==> src/rtl/link_pkg.sv <==
// Shared link constants and the word-FIFO entry layout.
// The link receive stage's checker uses these same constants.
package link_pkg;

  localparam int BYTE_W = 8;
  localparam int WORD_W = 16;
  localparam logic [BYTE_W-1:0] PAD_BYTE = 8'h00;

  typedef struct packed {
    logic [WORD_W-1:0] data;
    logic              partial;
  } fifo_entry_t;

  // The first byte received goes in the low half of the word.
  function automatic fifo_entry_t make_entry(input logic [BYTE_W-1:0] hi,
                                             input logic [BYTE_W-1:0] lo,
                                             input logic              partial);
    fifo_entry_t e;
    e.data    = {hi, lo};
    e.partial = partial;
    return e;
  endfunction

endpackage

==> src/rtl/link_word_fifo.sv <==
// Small synchronous word FIFO. It has no full-bypass: a push is honoured only when there is free space.
// The head entry is read combinationally.
module link_word_fifo
  import link_pkg::*;
#(
  parameter int DEPTH = 4
) (
  input  logic                       clk,
  input  logic                       rst,
  input  logic                       push_i,
  input  fifo_entry_t                push_entry_i,
  input  logic                       pop_i,
  output fifo_entry_t                head_o,
  output logic [$clog2(DEPTH):0]     count_o,
  output logic                       full_o,
  output logic                       empty_o
);

  localparam int PTR_W = $clog2(DEPTH);

  fifo_entry_t            mem_q [DEPTH];
  logic [PTR_W-1:0]       wptr_q;
  logic [PTR_W-1:0]       rptr_q;
  logic [PTR_W:0]         count_q;
  logic                   push_ok;
  logic                   pop_ok;

  assign full_o  = (count_q == (PTR_W+1)'(DEPTH));
  assign empty_o = (count_q == '0);
  assign count_o = count_q;
  assign head_o  = mem_q[rptr_q];
  assign push_ok = push_i && !full_o;
  assign pop_ok  = pop_i && !empty_o;

  // Storage is cleared on reset as well, so out_data reads 0 afterwards.
  always_ff @(posedge clk) begin
    if (rst) begin
      for (int i = 0; i < DEPTH; i++) begin
        mem_q[i] <= '0;
      end
      wptr_q  <= '0;
      rptr_q  <= '0;
      count_q <= '0;
    end else begin
      if (push_ok) begin
        mem_q[wptr_q] <= push_entry_i;
        wptr_q        <= wptr_q + PTR_W'(1);
      end
      if (pop_ok) begin
        rptr_q <= rptr_q + PTR_W'(1);
      end
      case ({push_ok, pop_ok})
        2'b10:   count_q <= count_q + (PTR_W+1)'(1);
        2'b01:   count_q <= count_q - (PTR_W+1)'(1);
        default: count_q <= count_q;
      endcase
    end
  end

endmodule

==> src/rtl/link_word_packer.sv <==
// Packs link bytes in pairs into 16-bit words, with the first byte in the low half.
// It queues the words for the on-chip sink, and a flush emits any held odd byte padded with zero.
module link_word_packer
  import link_pkg::*;
#(
  parameter int DEPTH = 4,
  parameter int CNT_W = 16
) (
  input  logic              clk,
  input  logic              rst,
  input  logic [BYTE_W-1:0] in_data,
  input  logic              in_valid,
  output logic              in_ready,
  input  logic              flush,
  output logic [WORD_W-1:0] out_data,
  output logic              out_partial,
  output logic              out_valid,
  input  logic              out_ready,
  output logic [CNT_W-1:0]  word_cnt
);

  localparam int PTR_W = $clog2(DEPTH);

  logic [BYTE_W-1:0] hold_q, hold_d;
  logic              half_q, half_d;
  logic              flush_pend_q, flush_pend_d;
  logic [CNT_W-1:0]  word_cnt_q, word_cnt_d;

  logic              push;
  fifo_entry_t       push_entry;
  logic              pop;
  logic              accept;
  fifo_entry_t       head;
  logic [PTR_W:0]    count;
  logic              full;
  logic              empty;

  // A flush that hits a held byte takes the FIFO slot for this cycle, so the link is stalled.
  assign in_ready  = (count < (PTR_W+1)'(DEPTH)) && !flush_pend_q && !(flush && half_q);
  assign accept    = in_valid && in_ready;
  assign out_valid = !empty;
  assign pop       = out_valid && out_ready;
  assign out_data  = head.data;
  assign out_partial = head.partial;
  assign word_cnt  = word_cnt_q;

  // A pending padded word outranks a new flush, and a new flush outranks a byte accept.
  // flush_pend only covers a flush that arrives while the FIFO is full.
  always_comb begin
    hold_d       = hold_q;
    half_d       = half_q;
    flush_pend_d = flush_pend_q;
    push         = 1'b0;
    push_entry   = '0;
    if (flush_pend_q) begin
      if (!full) begin
        push         = 1'b1;
        push_entry   = make_entry(PAD_BYTE, hold_q, 1'b1);
        flush_pend_d = 1'b0;
        half_d       = 1'b0;
      end
    end else if (flush && half_q) begin
      if (!full) begin
        push       = 1'b1;
        push_entry = make_entry(PAD_BYTE, hold_q, 1'b1);
        half_d     = 1'b0;
      end else begin
        flush_pend_d = 1'b1;
      end
    end else if (accept) begin
      if (half_q) begin
        push       = 1'b1;
        push_entry = make_entry(in_data, hold_q, 1'b0);
        half_d     = 1'b0;
      end else begin
        hold_d = in_data;
        half_d = 1'b1;
      end
    end
    word_cnt_d = word_cnt_q + CNT_W'(pop);
  end

  always_ff @(posedge clk) begin
    if (rst) begin
      hold_q       <= '0;
      half_q       <= 1'b0;
      flush_pend_q <= 1'b0;
      word_cnt_q   <= '0;
    end else begin
      hold_q       <= hold_d;
      half_q       <= half_d;
      flush_pend_q <= flush_pend_d;
      word_cnt_q   <= word_cnt_d;
    end
  end

  link_word_fifo #(
    .DEPTH(DEPTH)
  ) u_fifo (
    .clk          (clk),
    .rst          (rst),
    .push_i       (push),
    .push_entry_i (push_entry),
    .pop_i        (pop),
    .head_o       (head),
    .count_o      (count),
    .full_o       (full),
    .empty_o      (empty)
  );

endmodule
==> config.mk <==
export PLATFORM = ihp-sg13g2
export DESIGN_NAME = link_word_packer
export DESIGN_NICKNAME = d
export VERILOG_FILES = /design/src/rtl/link_pkg.sv /design/src/rtl/link_word_fifo.sv /design/src/rtl/link_word_packer.sv
export SDC_FILE = /design/constraint.sdc
export NUM_CORES = 1
export LEC_CHECK = 0
export BUFFER_PORTS_ARGS = -buffer_cell sg13g2_buf_2
export CAP_MARGIN = 10
export CORE_MARGIN = 20
export CORE_UTILIZATION = 59
export DETAILED_ROUTE_END_ITERATION = 6
export GPL_ROUTABILITY_DRIVEN = 0
export HOLD_SLACK_MARGIN = 0.08
export MAX_ROUTING_LAYER = Metal4
export PLACE_DENSITY = 0.94
export SLEW_MARGIN = 40
export SYNTH_ARGS = -nofsm -noshare
export SYNTH_HDL_FRONTEND = slang
export SYNTH_SLANG_ARGS = --single-unit
export TNS_END_PERCENT = 5
==> constraint.sdc <==
create_clock -name clk -period 1.63 [get_ports clk]
set_input_delay 0.326 -clock clk [delete_from_list [all_inputs] [get_ports clk]]
set_output_delay 0.326 -clock clk [all_outputs]
set_load 0.03 [all_outputs]
==> impl_metrics.xml, run 1 <==
<?xml version="1.0" encoding="UTF-8"?>
<metrics>
  <group name="die">
    <metric name="placementRows" unit="">32</metric>
    <metric name="design.die.area" unit="sq um">27100</metric>
    <metric name="initial_core_util" unit="%">61.1</metric>
    <metric name="chipHeight" unit="um">165</metric>
    <metric name="ios" unit="">48</metric>
    <metric name="tap-cell-count" unit="">0</metric>
    <metric name="chipWidth" unit="um">165</metric>
    <metric name="core_region_area" unit="sq um">15000</metric>
  </group>
  <group name="critical_path">
    <metric name="critical_path_required" unit="ns">1.30</metric>
    <metric name="standard_cell_with_the_maximum_stage_delay_on_the_critical_path" unit="">mux4_1</metric>
    <metric name="path_class" unit="">reg -&gt; out</metric>
    <metric name="end_kind" unit="">output port</metric>
    <metric name="worstSetupPathDepth" unit="">3</metric>
    <metric name="worst_ep_arrival_time" unit="ns">1.23</metric>
    <metric name="critical_path_cell_by_cell" unit="">buf_2 &gt; mux4_1 &gt; buf_2</metric>
    <metric name="timing.critical_path.mode_cell" unit="">buf_2</metric>
    <metric name="timing.critical_path.to" unit="">out_data[9]</metric>
    <metric name="reg2reg_setup_slack" unit="ns">0.26</metric>
    <metric name="cpPeakStageDelay" unit="ns">0.30</metric>
    <metric name="cpLargestDelayFamily" unit="">buffers and inverters</metric>
    <metric name="worstReg2RegStart" unit="">u_fifo.count_o[2]</metric>
    <metric name="r2r-end" unit="">u_fifo.mem_q[1][14]</metric>
    <metric name="worst_setup_path_start_kind" unit="">flop</metric>
    <metric name="critPathBufInv" unit="">2</metric>
    <metric name="biggest_fanout_along_the_worst_timing_path" unit="">8</metric>
    <metric name="reg2regPathDepth" unit="">5</metric>
  </group>
  <group name="power">
    <metric name="total_power" unit="W">0.00516</metric>
    <metric name="max-vdd-ir-drop" unit="mV">8.92</metric>
    <metric name="power_density" unit="nW/um^2">478</metric>
    <metric name="total_leakage_power" unit="nW">334</metric>
  </group>
  <group name="placement">
    <metric name="place_hpwl" unit="um">12000</metric>
    <metric name="buffer_ports.inserted" unit="">47</metric>
    <metric name="detailedPlace.worstSlack" unit="ns">0.191</metric>
    <metric name="placed_cell_area" unit="sq um">10300</metric>
  </group>
  <group name="sta">
    <metric name="fin_crit_sh" unit="%">95.6</metric>
    <metric name="unrepaired_setup_endpoints_after_global_routing" unit="">false</metric>
    <metric name="max-slew-margin-rel" unit="%">82.8</metric>
    <metric name="max_clock_freq" unit="MHz">642</metric>
    <metric name="timing.final.crit_period" unit="ns">1.56</metric>
    <metric name="drv_fanout" unit="">1</metric>
    <metric name="final.setup.worst_slack" unit="ns">0.0724</metric>
    <metric name="final-setup-viol-count" unit="">0</metric>
    <metric name="hold_viol" unit="">0</metric>
    <metric name="tns" unit="ns">0</metric>
    <metric name="worstMarginPinSlew" unit="ns">0.430</metric>
    <metric name="timing.final.max_slew_violations" unit="">0</metric>
    <metric name="finalClockSkew" unit="ns">0.00548</metric>
  </group>
  <group name="global_routing">
    <metric name="antenna_violations_before_repair" unit="">0</metric>
    <metric name="overflow_after_grt" unit="">0</metric>
    <metric name="grt_pass1_wl" unit="um">25900</metric>
    <metric name="grt_max_degree" unit="">17</metric>
    <metric name="groute.usage.overall" unit="%">11.6</metric>
    <metric name="first_global_vias" unit="">3997</metric>
  </group>
  <group name="logic_synthesis">
    <metric name="synth-seq-area-share" unit="%">54.9</metric>
    <metric name="ys.warnings.count" unit="">1</metric>
    <metric name="post_synth_inst_count" unit="">472</metric>
    <metric name="post_synth_instance_area" unit="sq um">9180</metric>
    <metric name="synth_top_cell_area_share" unit="%">54.9</metric>
    <metric name="synth_area_per_cell" unit="sq um">19.5</metric>
    <metric name="netlist-cell-type-count" unit="">33</metric>
    <metric name="synthesized_flop_and_latch_total" unit="">103</metric>
    <metric name="synth.largest_area_cell" unit="">dfrbpq_1</metric>
    <metric name="ys_dominant_reg_cell" unit="">dfrbpq_1</metric>
    <metric name="synth.most_common_cell" unit="">dfrbpq_1</metric>
    <metric name="yosys-top-cells-count" unit="">dfrbpq_1, nand2_1, a21oi_1, nor2_1, nand3_1</metric>
    <metric name="post_synth_main_area_contributors" unit="">dfrbpq_1, mux4_1, mux2_1</metric>
  </group>
  <group name="drt">
    <metric name="detailroute.wirelength.metal4" unit="um">989</metric>
    <metric name="vias" unit="">3901</metric>
    <metric name="final_antenna_net_count" unit="">0</metric>
    <metric name="first_pass_iters" unit="">5</metric>
    <metric name="post_drt_wl_per_cell" unit="um">24.7</metric>
    <metric name="vias_per_cell" unit="">5.92</metric>
    <metric name="finalWirelength" unit="um">16300</metric>
    <metric name="initialDrtViolationCount" unit="">211</metric>
    <metric name="wl_metal2" unit="um">8660</metric>
    <metric name="metal3RoutedLength" unit="um">6620</metric>
    <metric name="residual_drc" unit="">0</metric>
  </group>
  <group name="run_status">
    <metric name="failed_checks" unit="">max-fanout violations</metric>
    <metric name="outcome" unit="">finished, violations left</metric>
  </group>
  <group name="layout">
    <metric name="finalCoreUtilization" unit="%">71.8</metric>
    <metric name="fillCellCount" unit="">605</metric>
    <metric name="finalInstanceArea" unit="sq um">10800</metric>
    <metric name="num_antenna_cells" unit="">0</metric>
    <metric name="nets" unit="">665</metric>
    <metric name="drive_above_1_share" unit="%">11.4</metric>
    <metric name="area_growth_syn_to_layout" unit="%">17.5</metric>
  </group>
  <group name="clock_network">
    <metric name="worst_skew_pair.late_latency" unit="ns">0.34</metric>
    <metric name="cts_tree" unit="">done</metric>
    <metric name="number_of_h_tree_levels" unit="">4</metric>
    <metric name="postCtsHoldBufs" unit="">0</metric>
    <metric name="cts_buffers" unit="">17</metric>
    <metric name="cts.sinks" unit="">103</metric>
    <metric name="cts.repair_timing.setup_buffer_count" unit="">0</metric>
    <metric name="clock_tree.buffer_depth" unit="">2</metric>
    <metric name="cts.reportedPaths.clkPinSlew" unit="ns">0.04</metric>
    <metric name="clockRootBuffer" unit="">buf_4</metric>
  </group>
  <group name="flow_run">
    <metric name="maxCapViolCount" unit="">0</metric>
  </group>
  <group name="worst_hold_path">
    <metric name="min-delay-path-class" unit="">in -&gt; reg</metric>
    <metric name="hold_path_depth" unit="">3</metric>
  </group>
</metrics>
==> area by class of cell <==
type / instances / area [sq um] / share of cell area [%]
Sequential cell: 103 / 5050 / 46.8
Inverter: 9 / 49.0 / 0.454
Tie cell: 103 / 748 / 6.93
Timing Repair Buffer: 95 / 786 / 7.28
Clock buffer: 17 / 392 / 3.63
Clock inverter: 9 / 49.0 / 0.454
Multi-Input combinational cell: 323 / 3720 / 34.5
==> cells by family after synthesis <==
| family | count (synthesis) | synth area share, % |
|---|---|---|
| other cells | 1 | 0.0790 |
| xor+xnor | 21 | 3.32 |
| flops | 103 | 54.9 |
| compound gates | 71 | 7.66 |
| buf+inv | 45 | 4.46 |
| mux | 39 | 11.4 |
| simple gates | 192 | 18.1 |
==> worst min-delay path, stage by stage <==
cell,delay [ns]
buf_2,0.08
nand2_1,0.04
a21oi_1,0.05
==> where the power goes <==
part,switching [W],internal (W),total [W]
combinational,0.000165,0.000132,0.000297
sequential,0.0000259,0.00346,0.00349
clock,0.000616,0.000758,0.00137
==> per-stage QoR <==
step | instances | hold slack, ns
finish | 659 | 0.188
global route | 659 | 0.174
CTS | 659 | 0.176
detailed placement | 633 | 0.287
global placement | 633 | 0.283
floorplan | 574 | 0.273
==> cell usage in the layout (no fill, tap or decap), types with 16 or more instances in the layout <==
master,n
inv_1,18
nor2b_1,25
mux2_1,22
nand3_1,28
buf_1,45
a21oi_1,43
tiehi,103
buf_8,16
nor2_1,31
buf_2,49
dfrbpq_1,103
mux4_1,17
nand2b_1,25
nand2_1,46
==> how the worst min path moves through the flow <==
stage	startpoint	end	slack [ns]
2_1_floorplan	u_fifo.mem_q[3][4]	u_fifo.mem_q[3][4]	0.27
3_3_place_gp	u_fifo.mem_q[3][5]	u_fifo.mem_q[3][5]	0.28
4_1_cts	in_data[1]	hold_q[1]	0.18
6_report	in_data[1]	hold_q[1]	0.19
3_5_place_dp	u_fifo.mem_q[3][5]	u_fifo.mem_q[3][5]	0.29
5_1_grt	in_data[4]	hold_q[4]	0.17
==> what timing repair did <==
action,in CTS,in global routing
endpoints found under the hold margin,0,0
resized for setup,0,1
endpoints found under the setup margin,0,3
==> flip-flops by register name, summed over array words and instances (netlist names), named ones only <==
name	flops
u_fifo.rptr_q	2
flush_pend_q	1
u_fifo.count_o	3
hold_q	8
u_fifo.wptr_q	2
word_cnt	16
half_q	1
u_fifo.mem_q	68
==> layer usage <==
| layer | vias to the layer above | GRT usage [%] | part of all wire [%] |
|---|---|---|---|
| Metal3 | 172 | 11.9 | 41 |
| Metal1 | 1979 | - | - |
| Metal5 | - | - | 0 |
| Metal4 | 0 | 0.0339 | 6.1 |
| Metal2 | 1750 | 22.9 | 53 |
Note: power is estimated with default switching activity, not from simulation.
==> run 2, diff against run 1 <==
--- a/config.mk
+++ b/config.mk
@@ -7,6 +7,7 @@
 export LEC_CHECK = 0
 export BUFFER_PORTS_ARGS = -buffer_cell sg13g2_buf_2
 export CAP_MARGIN = 10
+export CORE_ASPECT_RATIO = 0.9
 export CORE_MARGIN = 20
 export CORE_UTILIZATION = 59
 export DETAILED_ROUTE_END_ITERATION = 6
==> run 2 against run 1 <==
  * The run still ends with max-fanout violations unresolved
  * Global-route usage increased by 0.28 points
  * Die area about the same
  * Register-to-register slack about the same
  * Critical path depth unchanged
  * Sequential power about the same
  * Critical endpoint is now out_data[1]
==> impl_metrics.xml, run 2 (synthesis results as in run 1) <==
<?xml version="1.0" encoding="UTF-8"?>
<metrics>
  <group name="layout">
    <metric name="mostFrequentLayoutCell" unit="">tiehi</metric>
    <metric name="finalInstanceArea" unit="sq um">10800</metric>
    <metric name="largest_register" unit="">u_fifo.mem_q</metric>
    <metric name="fillCellCount" unit="">607</metric>
    <metric name="area_growth_syn_to_layout" unit="%">17.9</metric>
    <metric name="drive_above_1_share" unit="%">12.1</metric>
    <metric name="largest_register_ff_count" unit="">68</metric>
    <metric name="most-common-layout-cells" unit="">tiehi, dfrbpq_1, buf_2</metric>
    <metric name="nets" unit="">668</metric>
    <metric name="layout.cells.non_filler" unit="">662</metric>
    <metric name="num_antenna_cells" unit="">0</metric>
  </group>
  <group name="run_status">
    <metric name="failed_checks" unit="">max-fanout violations</metric>
    <metric name="outcome" unit="">finished, violations left</metric>
  </group>
  <group name="worst_hold_path">
    <metric name="min-delay-path-class" unit="">in -&gt; reg</metric>
    <metric name="hp_start" unit="">in_data[4]</metric>
  </group>
  <group name="drt">
    <metric name="vias_per_cell" unit="">5.80</metric>
    <metric name="final_antenna_net_count" unit="">0</metric>
    <metric name="first_pass_iters" unit="">4</metric>
    <metric name="vias" unit="">3838</metric>
    <metric name="wl_metal2" unit="um">9040</metric>
    <metric name="post_drt_wl_per_cell" unit="um">24.8</metric>
    <metric name="initialDrtViolationCount" unit="">219</metric>
    <metric name="finalWirelength" unit="um">16400</metric>
    <metric name="metal3RoutedLength" unit="um">6500</metric>
    <metric name="detailroute.wirelength.metal4" unit="um">903</metric>
    <metric name="residual_drc" unit="">0</metric>
  </group>
  <group name="global_routing">
    <metric name="grt_pass1_wl" unit="um">26100</metric>
    <metric name="antenna_violations_before_repair" unit="">0</metric>
    <metric name="overflow_after_grt" unit="">0</metric>
    <metric name="first_global_vias" unit="">3951</metric>
    <metric name="groute.usage.overall" unit="%">11.9</metric>
    <metric name="grt_max_degree" unit="">17</metric>
  </group>
  <group name="die">
    <metric name="ios" unit="">48</metric>
    <metric name="chipWidth" unit="um">172</metric>
    <metric name="core_region_area" unit="sq um">14900</metric>
    <metric name="chipHeight" unit="um">158</metric>
    <metric name="design.die.area" unit="sq um">27200</metric>
    <metric name="initial_core_util" unit="%">61.8</metric>
    <metric name="tap-cell-count" unit="">0</metric>
    <metric name="placementRows" unit="">30</metric>
  </group>
  <group name="clock_network">
    <metric name="clockRootBuffer" unit="">buf_4</metric>
    <metric name="cts.sinks" unit="">103</metric>
    <metric name="cts_tree" unit="">done</metric>
    <metric name="worst_skew_pair.late_latency" unit="ns">0.35</metric>
    <metric name="number_of_h_tree_levels" unit="">4</metric>
    <metric name="clock_tree.buffer_depth" unit="">2</metric>
    <metric name="cts.repair_timing.setup_buffer_count" unit="">0</metric>
    <metric name="cts_buffers" unit="">17</metric>
    <metric name="cts.reportedPaths.clkPinSlew" unit="ns">0.04</metric>
  </group>
  <group name="flow_run">
    <metric name="maxCapViolCount" unit="">0</metric>
  </group>
  <group name="critical_path">
    <metric name="biggest_fanout_along_the_worst_timing_path" unit="">5</metric>
    <metric name="worst_setup_path_start_kind" unit="">flop</metric>
    <metric name="cpPeakStageDelay" unit="ns">0.29</metric>
    <metric name="critical_path_cell_by_cell" unit="">buf_2 &gt; mux4_1 &gt; buf_2</metric>
    <metric name="path_class" unit="">reg -&gt; out</metric>
    <metric name="worst_ep_arrival_time" unit="ns">1.24</metric>
    <metric name="end_kind" unit="">output port</metric>
    <metric name="cpLargestDelayFamily" unit="">buffers and inverters</metric>
    <metric name="timing.critical_path.mode_cell" unit="">buf_2</metric>
    <metric name="standard_cell_with_the_maximum_stage_delay_on_the_critical_path" unit="">dfrbpq_1</metric>
    <metric name="worstReg2RegStart" unit="">u_fifo.count_o[2]</metric>
    <metric name="critPathBufInv" unit="">2</metric>
    <metric name="critical_path_required" unit="ns">1.30</metric>
  </group>
  <group name="sta">
    <metric name="final-setup-viol-count" unit="">0</metric>
    <metric name="timing.final.crit_period" unit="ns">1.56</metric>
    <metric name="drv_fanout" unit="">1</metric>
    <metric name="max_clock_freq" unit="MHz">640</metric>
    <metric name="max-slew-margin-rel" unit="%">83.9</metric>
    <metric name="tns" unit="ns">0</metric>
    <metric name="finalClockSkew" unit="ns">0.00757</metric>
    <metric name="timing.final.max_slew_violations" unit="">0</metric>
    <metric name="hold_viol" unit="">0</metric>
    <metric name="fin_crit_sh" unit="%">95.8</metric>
    <metric name="worstMarginPinSlew" unit="ns">0.405</metric>
  </group>
  <group name="power">
    <metric name="max-vdd-ir-drop" unit="mV">5.13</metric>
    <metric name="power_density" unit="nW/um^2">476</metric>
    <metric name="total_leakage_power" unit="nW">318</metric>
  </group>
  <group name="placement">
    <metric name="place_hpwl" unit="um">12400</metric>
    <metric name="placed_cell_area" unit="sq um">10400</metric>
    <metric name="buffer_ports.inserted" unit="">47</metric>
    <metric name="place_inst" unit="">636</metric>
  </group>
</metrics>
[run 2: changes by cell type in the layout (fill, tap and decap cells not counted), sizes merged]
| cell | change |
|---|---|
| buf | +3 |
[run 2: report_power, final]
group,internal (W),switching [W]
combinational,0.000133,0.000165
sequential,0.00346,0.0000268
clock,0.000759,0.000605
total,0.00435,0.000797
[run 2: layout make-up]
class | instances | area [sq um] | area share, %
sequential | 103 | 5050 | 46.6
multi-input combinational | 323 | 3720 | 34.4
timing repair buffer | 98 | 826 | 7.62
tie | 103 | 748 | 6.90
clock buffer | 17 | 392 | 3.62
clock inverter | 9 | 49.0 | 0.452
inverter | 9 | 49.0 | 0.452
[run 2: worst register-to-register path: stages, from the launching register on]
cell and delay (ns):
dfrbpq_1 0.24, buf_1 0.17, a21oi_2 0.14, o21ai_1 0.21, buf_1 0.27, nand2_1 0.11
a21oi_1 0.10
[run 2: layer usage]
metal	GRT usage (%)	part of all wire, %
Metal2	23.6	55
Metal5	-	0
Metal3	12.0	40
Metal4	0.189	5.5
[run 2: final timing paths]
kind         cells after the start  slack [ns]                  end
max                              3        0.07          out_data[1]
min reg2reg                      2        0.30  u_fifo.mem_q[0][16]
min                              3        0.19  u_fifo.mem_q[2][13]
max reg2reg                      6        0.25  u_fifo.mem_q[3][14]
[run 2: per-stage QoR]
stage / power [W] / util (%) / worst slack (ns) / hold slack (ns)
finish: 0.00515 / 72.9 / 0.0686 / 0.194
global route: 0.00529 / 72.9 / -0.00456 / 0.178
CTS: 0.00516 / 72.8 / 0.0118 / 0.182
detailed placement: 0.00381 / 69.8 / 0.177 / 0.290
global placement: 0.00380 / 69.8 / 0.267 / 0.286
floorplan: 0.00374 / - / 0.243 / 0.273
[run 2: what timing repair did]
item | in CTS | in global routing
hold buffers | 0 | 0
setup endpoints to repair | 10 | 9
gates resized for setup | 2 | 3
==> run 3, diff against run 2 <==
--- a/config.mk
+++ b/config.mk
@@ -15,6 +15,7 @@
 export HOLD_SLACK_MARGIN = 0.08
 export MAX_ROUTING_LAYER = Metal4
 export PLACE_DENSITY = 0.94
+export SETUP_SLACK_MARGIN = 0.3
 export SLEW_MARGIN = 40
 export SYNTH_ARGS = -nofsm -noshare
 export SYNTH_HDL_FRONTEND = slang
==> run 3 against run 2 <==
  * The flow still finishes with violations (max-fanout violations)
  * Wire length grew 0.72%
  * Count of clock-buffer cells in the layout stayed put
  * Final cell count down 0.30%
  * Largest cell class unchanged
==> impl_metrics.xml, run 3 (synthesis results as in run 1) <==
<?xml version="1.0" encoding="UTF-8"?>
<metrics>
  <group name="power">
    <metric name="combPwrFrac" unit="%">6.0</metric>
    <metric name="switching_share" unit="%">15.7</metric>
    <metric name="total_leakage_power" unit="nW">318</metric>
    <metric name="internal_power" unit="W">0.00436</metric>
    <metric name="max-vdd-ir-drop" unit="mV">4.43</metric>
    <metric name="power.switching" unit="W">0.000814</metric>
    <metric name="power_frac_clock" unit="%">26.6</metric>
    <metric name="power_density" unit="nW/um^2">474</metric>
    <metric name="seq_power_share" unit="%">67.4</metric>
    <metric name="total_power" unit="W">0.00518</metric>
  </group>
  <group name="critical_path">
    <metric name="end_kind" unit="">output port</metric>
    <metric name="timing.critical_path.to" unit="">out_data[12]</metric>
    <metric name="reg2reg_setup_slack" unit="ns">0.30</metric>
    <metric name="critPathBufInv" unit="">2</metric>
    <metric name="cpLargestDelayFamily" unit="">flip-flops</metric>
    <metric name="cpPeakStageDelay" unit="ns">0.25</metric>
    <metric name="worstSetupPathDepth" unit="">3</metric>
    <metric name="worst_setup_path_start_kind" unit="">flop</metric>
    <metric name="worst_ep_arrival_time" unit="ns">1.06</metric>
    <metric name="worstReg2RegStart" unit="">u_fifo.count_o[2]</metric>
    <metric name="r2r-end" unit="">u_fifo.mem_q[0][2]</metric>
    <metric name="biggest_fanout_along_the_worst_timing_path" unit="">6</metric>
    <metric name="path_class" unit="">reg -&gt; out</metric>
    <metric name="critical_path_cell_by_cell" unit="">buf_8 &gt; mux4_1 &gt; buf_4</metric>
    <metric name="critical_path_required" unit="ns">1.30</metric>
    <metric name="standard_cell_with_the_maximum_stage_delay_on_the_critical_path" unit="">dfrbpq_2</metric>
    <metric name="reg2regPathDepth" unit="">5</metric>
  </group>
  <group name="placement">
    <metric name="buffer_ports.inserted" unit="">47</metric>
    <metric name="place_hpwl" unit="um">12400</metric>
  </group>
  <group name="die">
    <metric name="core_region_area" unit="sq um">14900</metric>
    <metric name="initial_core_util" unit="%">61.8</metric>
    <metric name="chipHeight" unit="um">158</metric>
    <metric name="tap-cell-count" unit="">0</metric>
    <metric name="ios" unit="">48</metric>
    <metric name="chipWidth" unit="um">172</metric>
    <metric name="placementRows" unit="">30</metric>
    <metric name="design.die.area" unit="sq um">27200</metric>
  </group>
  <group name="sta">
    <metric name="fin_crit_sh" unit="%">85.1</metric>
    <metric name="final-setup-viol-count" unit="">0</metric>
    <metric name="timing.final.max_slew_violations" unit="">0</metric>
    <metric name="worstMarginPinSlew" unit="ns">0.353</metric>
    <metric name="max-slew-margin-rel" unit="%">85.9</metric>
    <metric name="max_clock_freq" unit="MHz">721</metric>
    <metric name="timing.final.crit_period" unit="ns">1.39</metric>
    <metric name="tns" unit="ns">0</metric>
    <metric name="finalClockSkew" unit="ns">0.00562</metric>
    <metric name="hold_viol" unit="">0</metric>
    <metric name="drv_fanout" unit="">1</metric>
    <metric name="unrepaired_setup_endpoints_after_global_routing" unit="">true</metric>
  </group>
  <group name="global_routing">
    <metric name="antenna_violations_before_repair" unit="">0</metric>
    <metric name="grt_max_degree" unit="">17</metric>
    <metric name="overflow_after_grt" unit="">0</metric>
    <metric name="grt_pass1_wl" unit="um">26200</metric>
    <metric name="groute.usage.overall" unit="%">11.9</metric>
    <metric name="first_global_vias" unit="">3961</metric>
  </group>
  <group name="drt">
    <metric name="final_antenna_net_count" unit="">0</metric>
    <metric name="post_drt_wl_per_cell" unit="um">25.1</metric>
    <metric name="residual_drc" unit="">0</metric>
    <metric name="finalWirelength" unit="um">16600</metric>
    <metric name="vias" unit="">3798</metric>
    <metric name="first_pass_iters" unit="">4</metric>
    <metric name="initialDrtViolationCount" unit="">207</metric>
    <metric name="vias_per_cell" unit="">5.75</metric>
  </group>
  <group name="clock_network">
    <metric name="clock_tree.buffer_depth" unit="">2</metric>
    <metric name="cts.reportedPaths.clkPinSlew" unit="ns">0.04</metric>
    <metric name="cts_buffers" unit="">17</metric>
    <metric name="cts_tree" unit="">done</metric>
    <metric name="worst_skew_pair.late_latency" unit="ns">0.34</metric>
    <metric name="number_of_h_tree_levels" unit="">4</metric>
    <metric name="postCtsHoldBufs" unit="">0</metric>
    <metric name="cts.sinks" unit="">103</metric>
    <metric name="clockRootBuffer" unit="">buf_4</metric>
  </group>
  <group name="layout">
    <metric name="fillCellCount" unit="">585</metric>
    <metric name="nets" unit="">666</metric>
    <metric name="num_antenna_cells" unit="">0</metric>
    <metric name="largest_register_ff_count" unit="">68</metric>
    <metric name="most-common-layout-cells" unit="">tiehi, dfrbpq_1, nand2_1</metric>
    <metric name="mostFrequentLayoutCell" unit="">tiehi</metric>
    <metric name="largest_register" unit="">u_fifo.mem_q</metric>
    <metric name="drive_above_1_share" unit="%">12.7</metric>
    <metric name="area_growth_syn_to_layout" unit="%">19.0</metric>
  </group>
  <group name="run_status">
    <metric name="outcome" unit="">finished, violations left</metric>
    <metric name="failed_checks" unit="">max-fanout violations</metric>
  </group>
  <group name="flow_run">
    <metric name="maxCapViolCount" unit="">0</metric>
  </group>
  <group name="worst_hold_path">
    <metric name="min-delay-path-class" unit="">in -&gt; reg</metric>
  </group>
</metrics>
run 3: changes by cell type in the layout (fill, tap and decap cells not counted):
cell / delta
buf_1: -5
dfrbpq_1: -1
buf_2: -6
buf_16: +1
dfrbpq_2: +1
buf_4: +5
buf_8: +3
run 3: power by group through the flow:
stage	registers [W]	clock network [W]	logic, W
after floorplan	0.00352	0	0.000221
final	0.00349	0.00138	0.000312
after global placement	0.00353	0	0.000277
after detailed placement	0.00353	0	0.000287
after global routing	0.00349	0.00148	0.000333
after CTS	0.00349	0.00139	0.000302
run 3: layer usage:
metal   vias to the layer above  track usage (%)  wire [um]
Metal2                     1717             22.8       9230
Metal4                        0            0.258        648
Metal3                       97             12.5       6690
Metal1                     1984                -          -
Metal5                        -                -          0
run 3: what timing repair did:
item | 4_1_cts | 5_1_grt
setup buffers | 2 | 1
endpoints found under the setup margin | 19 | 83
pin swaps | 1 | 1
resized for setup | 16 | 3
cloned | 0 | 0
run 3: layout make-up:
| type | count | area [sq um] | share of cell area, % |
|---|---|---|---|
| Sequential cell | 103 | 5050 | 46.2 |
| Multi-Input combinational cell | 323 | 3720 | 34.0 |
| Timing Repair Buffer | 96 | 924 | 8.45 |
| Tie cell | 103 | 748 | 6.84 |
| Clock buffer | 17 | 392 | 3.59 |
| Clock inverter | 9 | 49.0 | 0.448 |
| Inverter | 9 | 49.0 | 0.448 |
run 3: per-stage QoR:
step / hold WS (ns) / instance area (sq um) / util, % / worst slack, ns / std cells
global route: 0.127 / 10900 / 73.6 / 0.187 / 660
floorplan: 0.273 / 9930 / - / 0.432 / 574
detailed placement: 0.293 / 10300 / 69.6 / 0.167 / 631
global placement: 0.285 / 10300 / 69.6 / 0.235 / 631
CTS: 0.141 / 10900 / 73.4 / 0.233 / 659
finish: 0.153 / 10900 / 73.6 / 0.242 / 660
run 3: worst min-delay path by stage:
stage	end	from	slack (ns)	cells past startpoint
after floorplan	u_fifo.mem_q[3][4]	u_fifo.mem_q[3][4]	0.27	2
after global placement	u_fifo.mem_q[0][16]	u_fifo.mem_q[0][16]	0.29	2
after detailed placement	u_fifo.mem_q[3][0]	u_fifo.mem_q[3][0]	0.29	2
after CTS	hold_q[0]	rst	0.14	2
after global routing	hold_q[0]	rst	0.13	2
final	hold_q[0]	rst	0.15	2
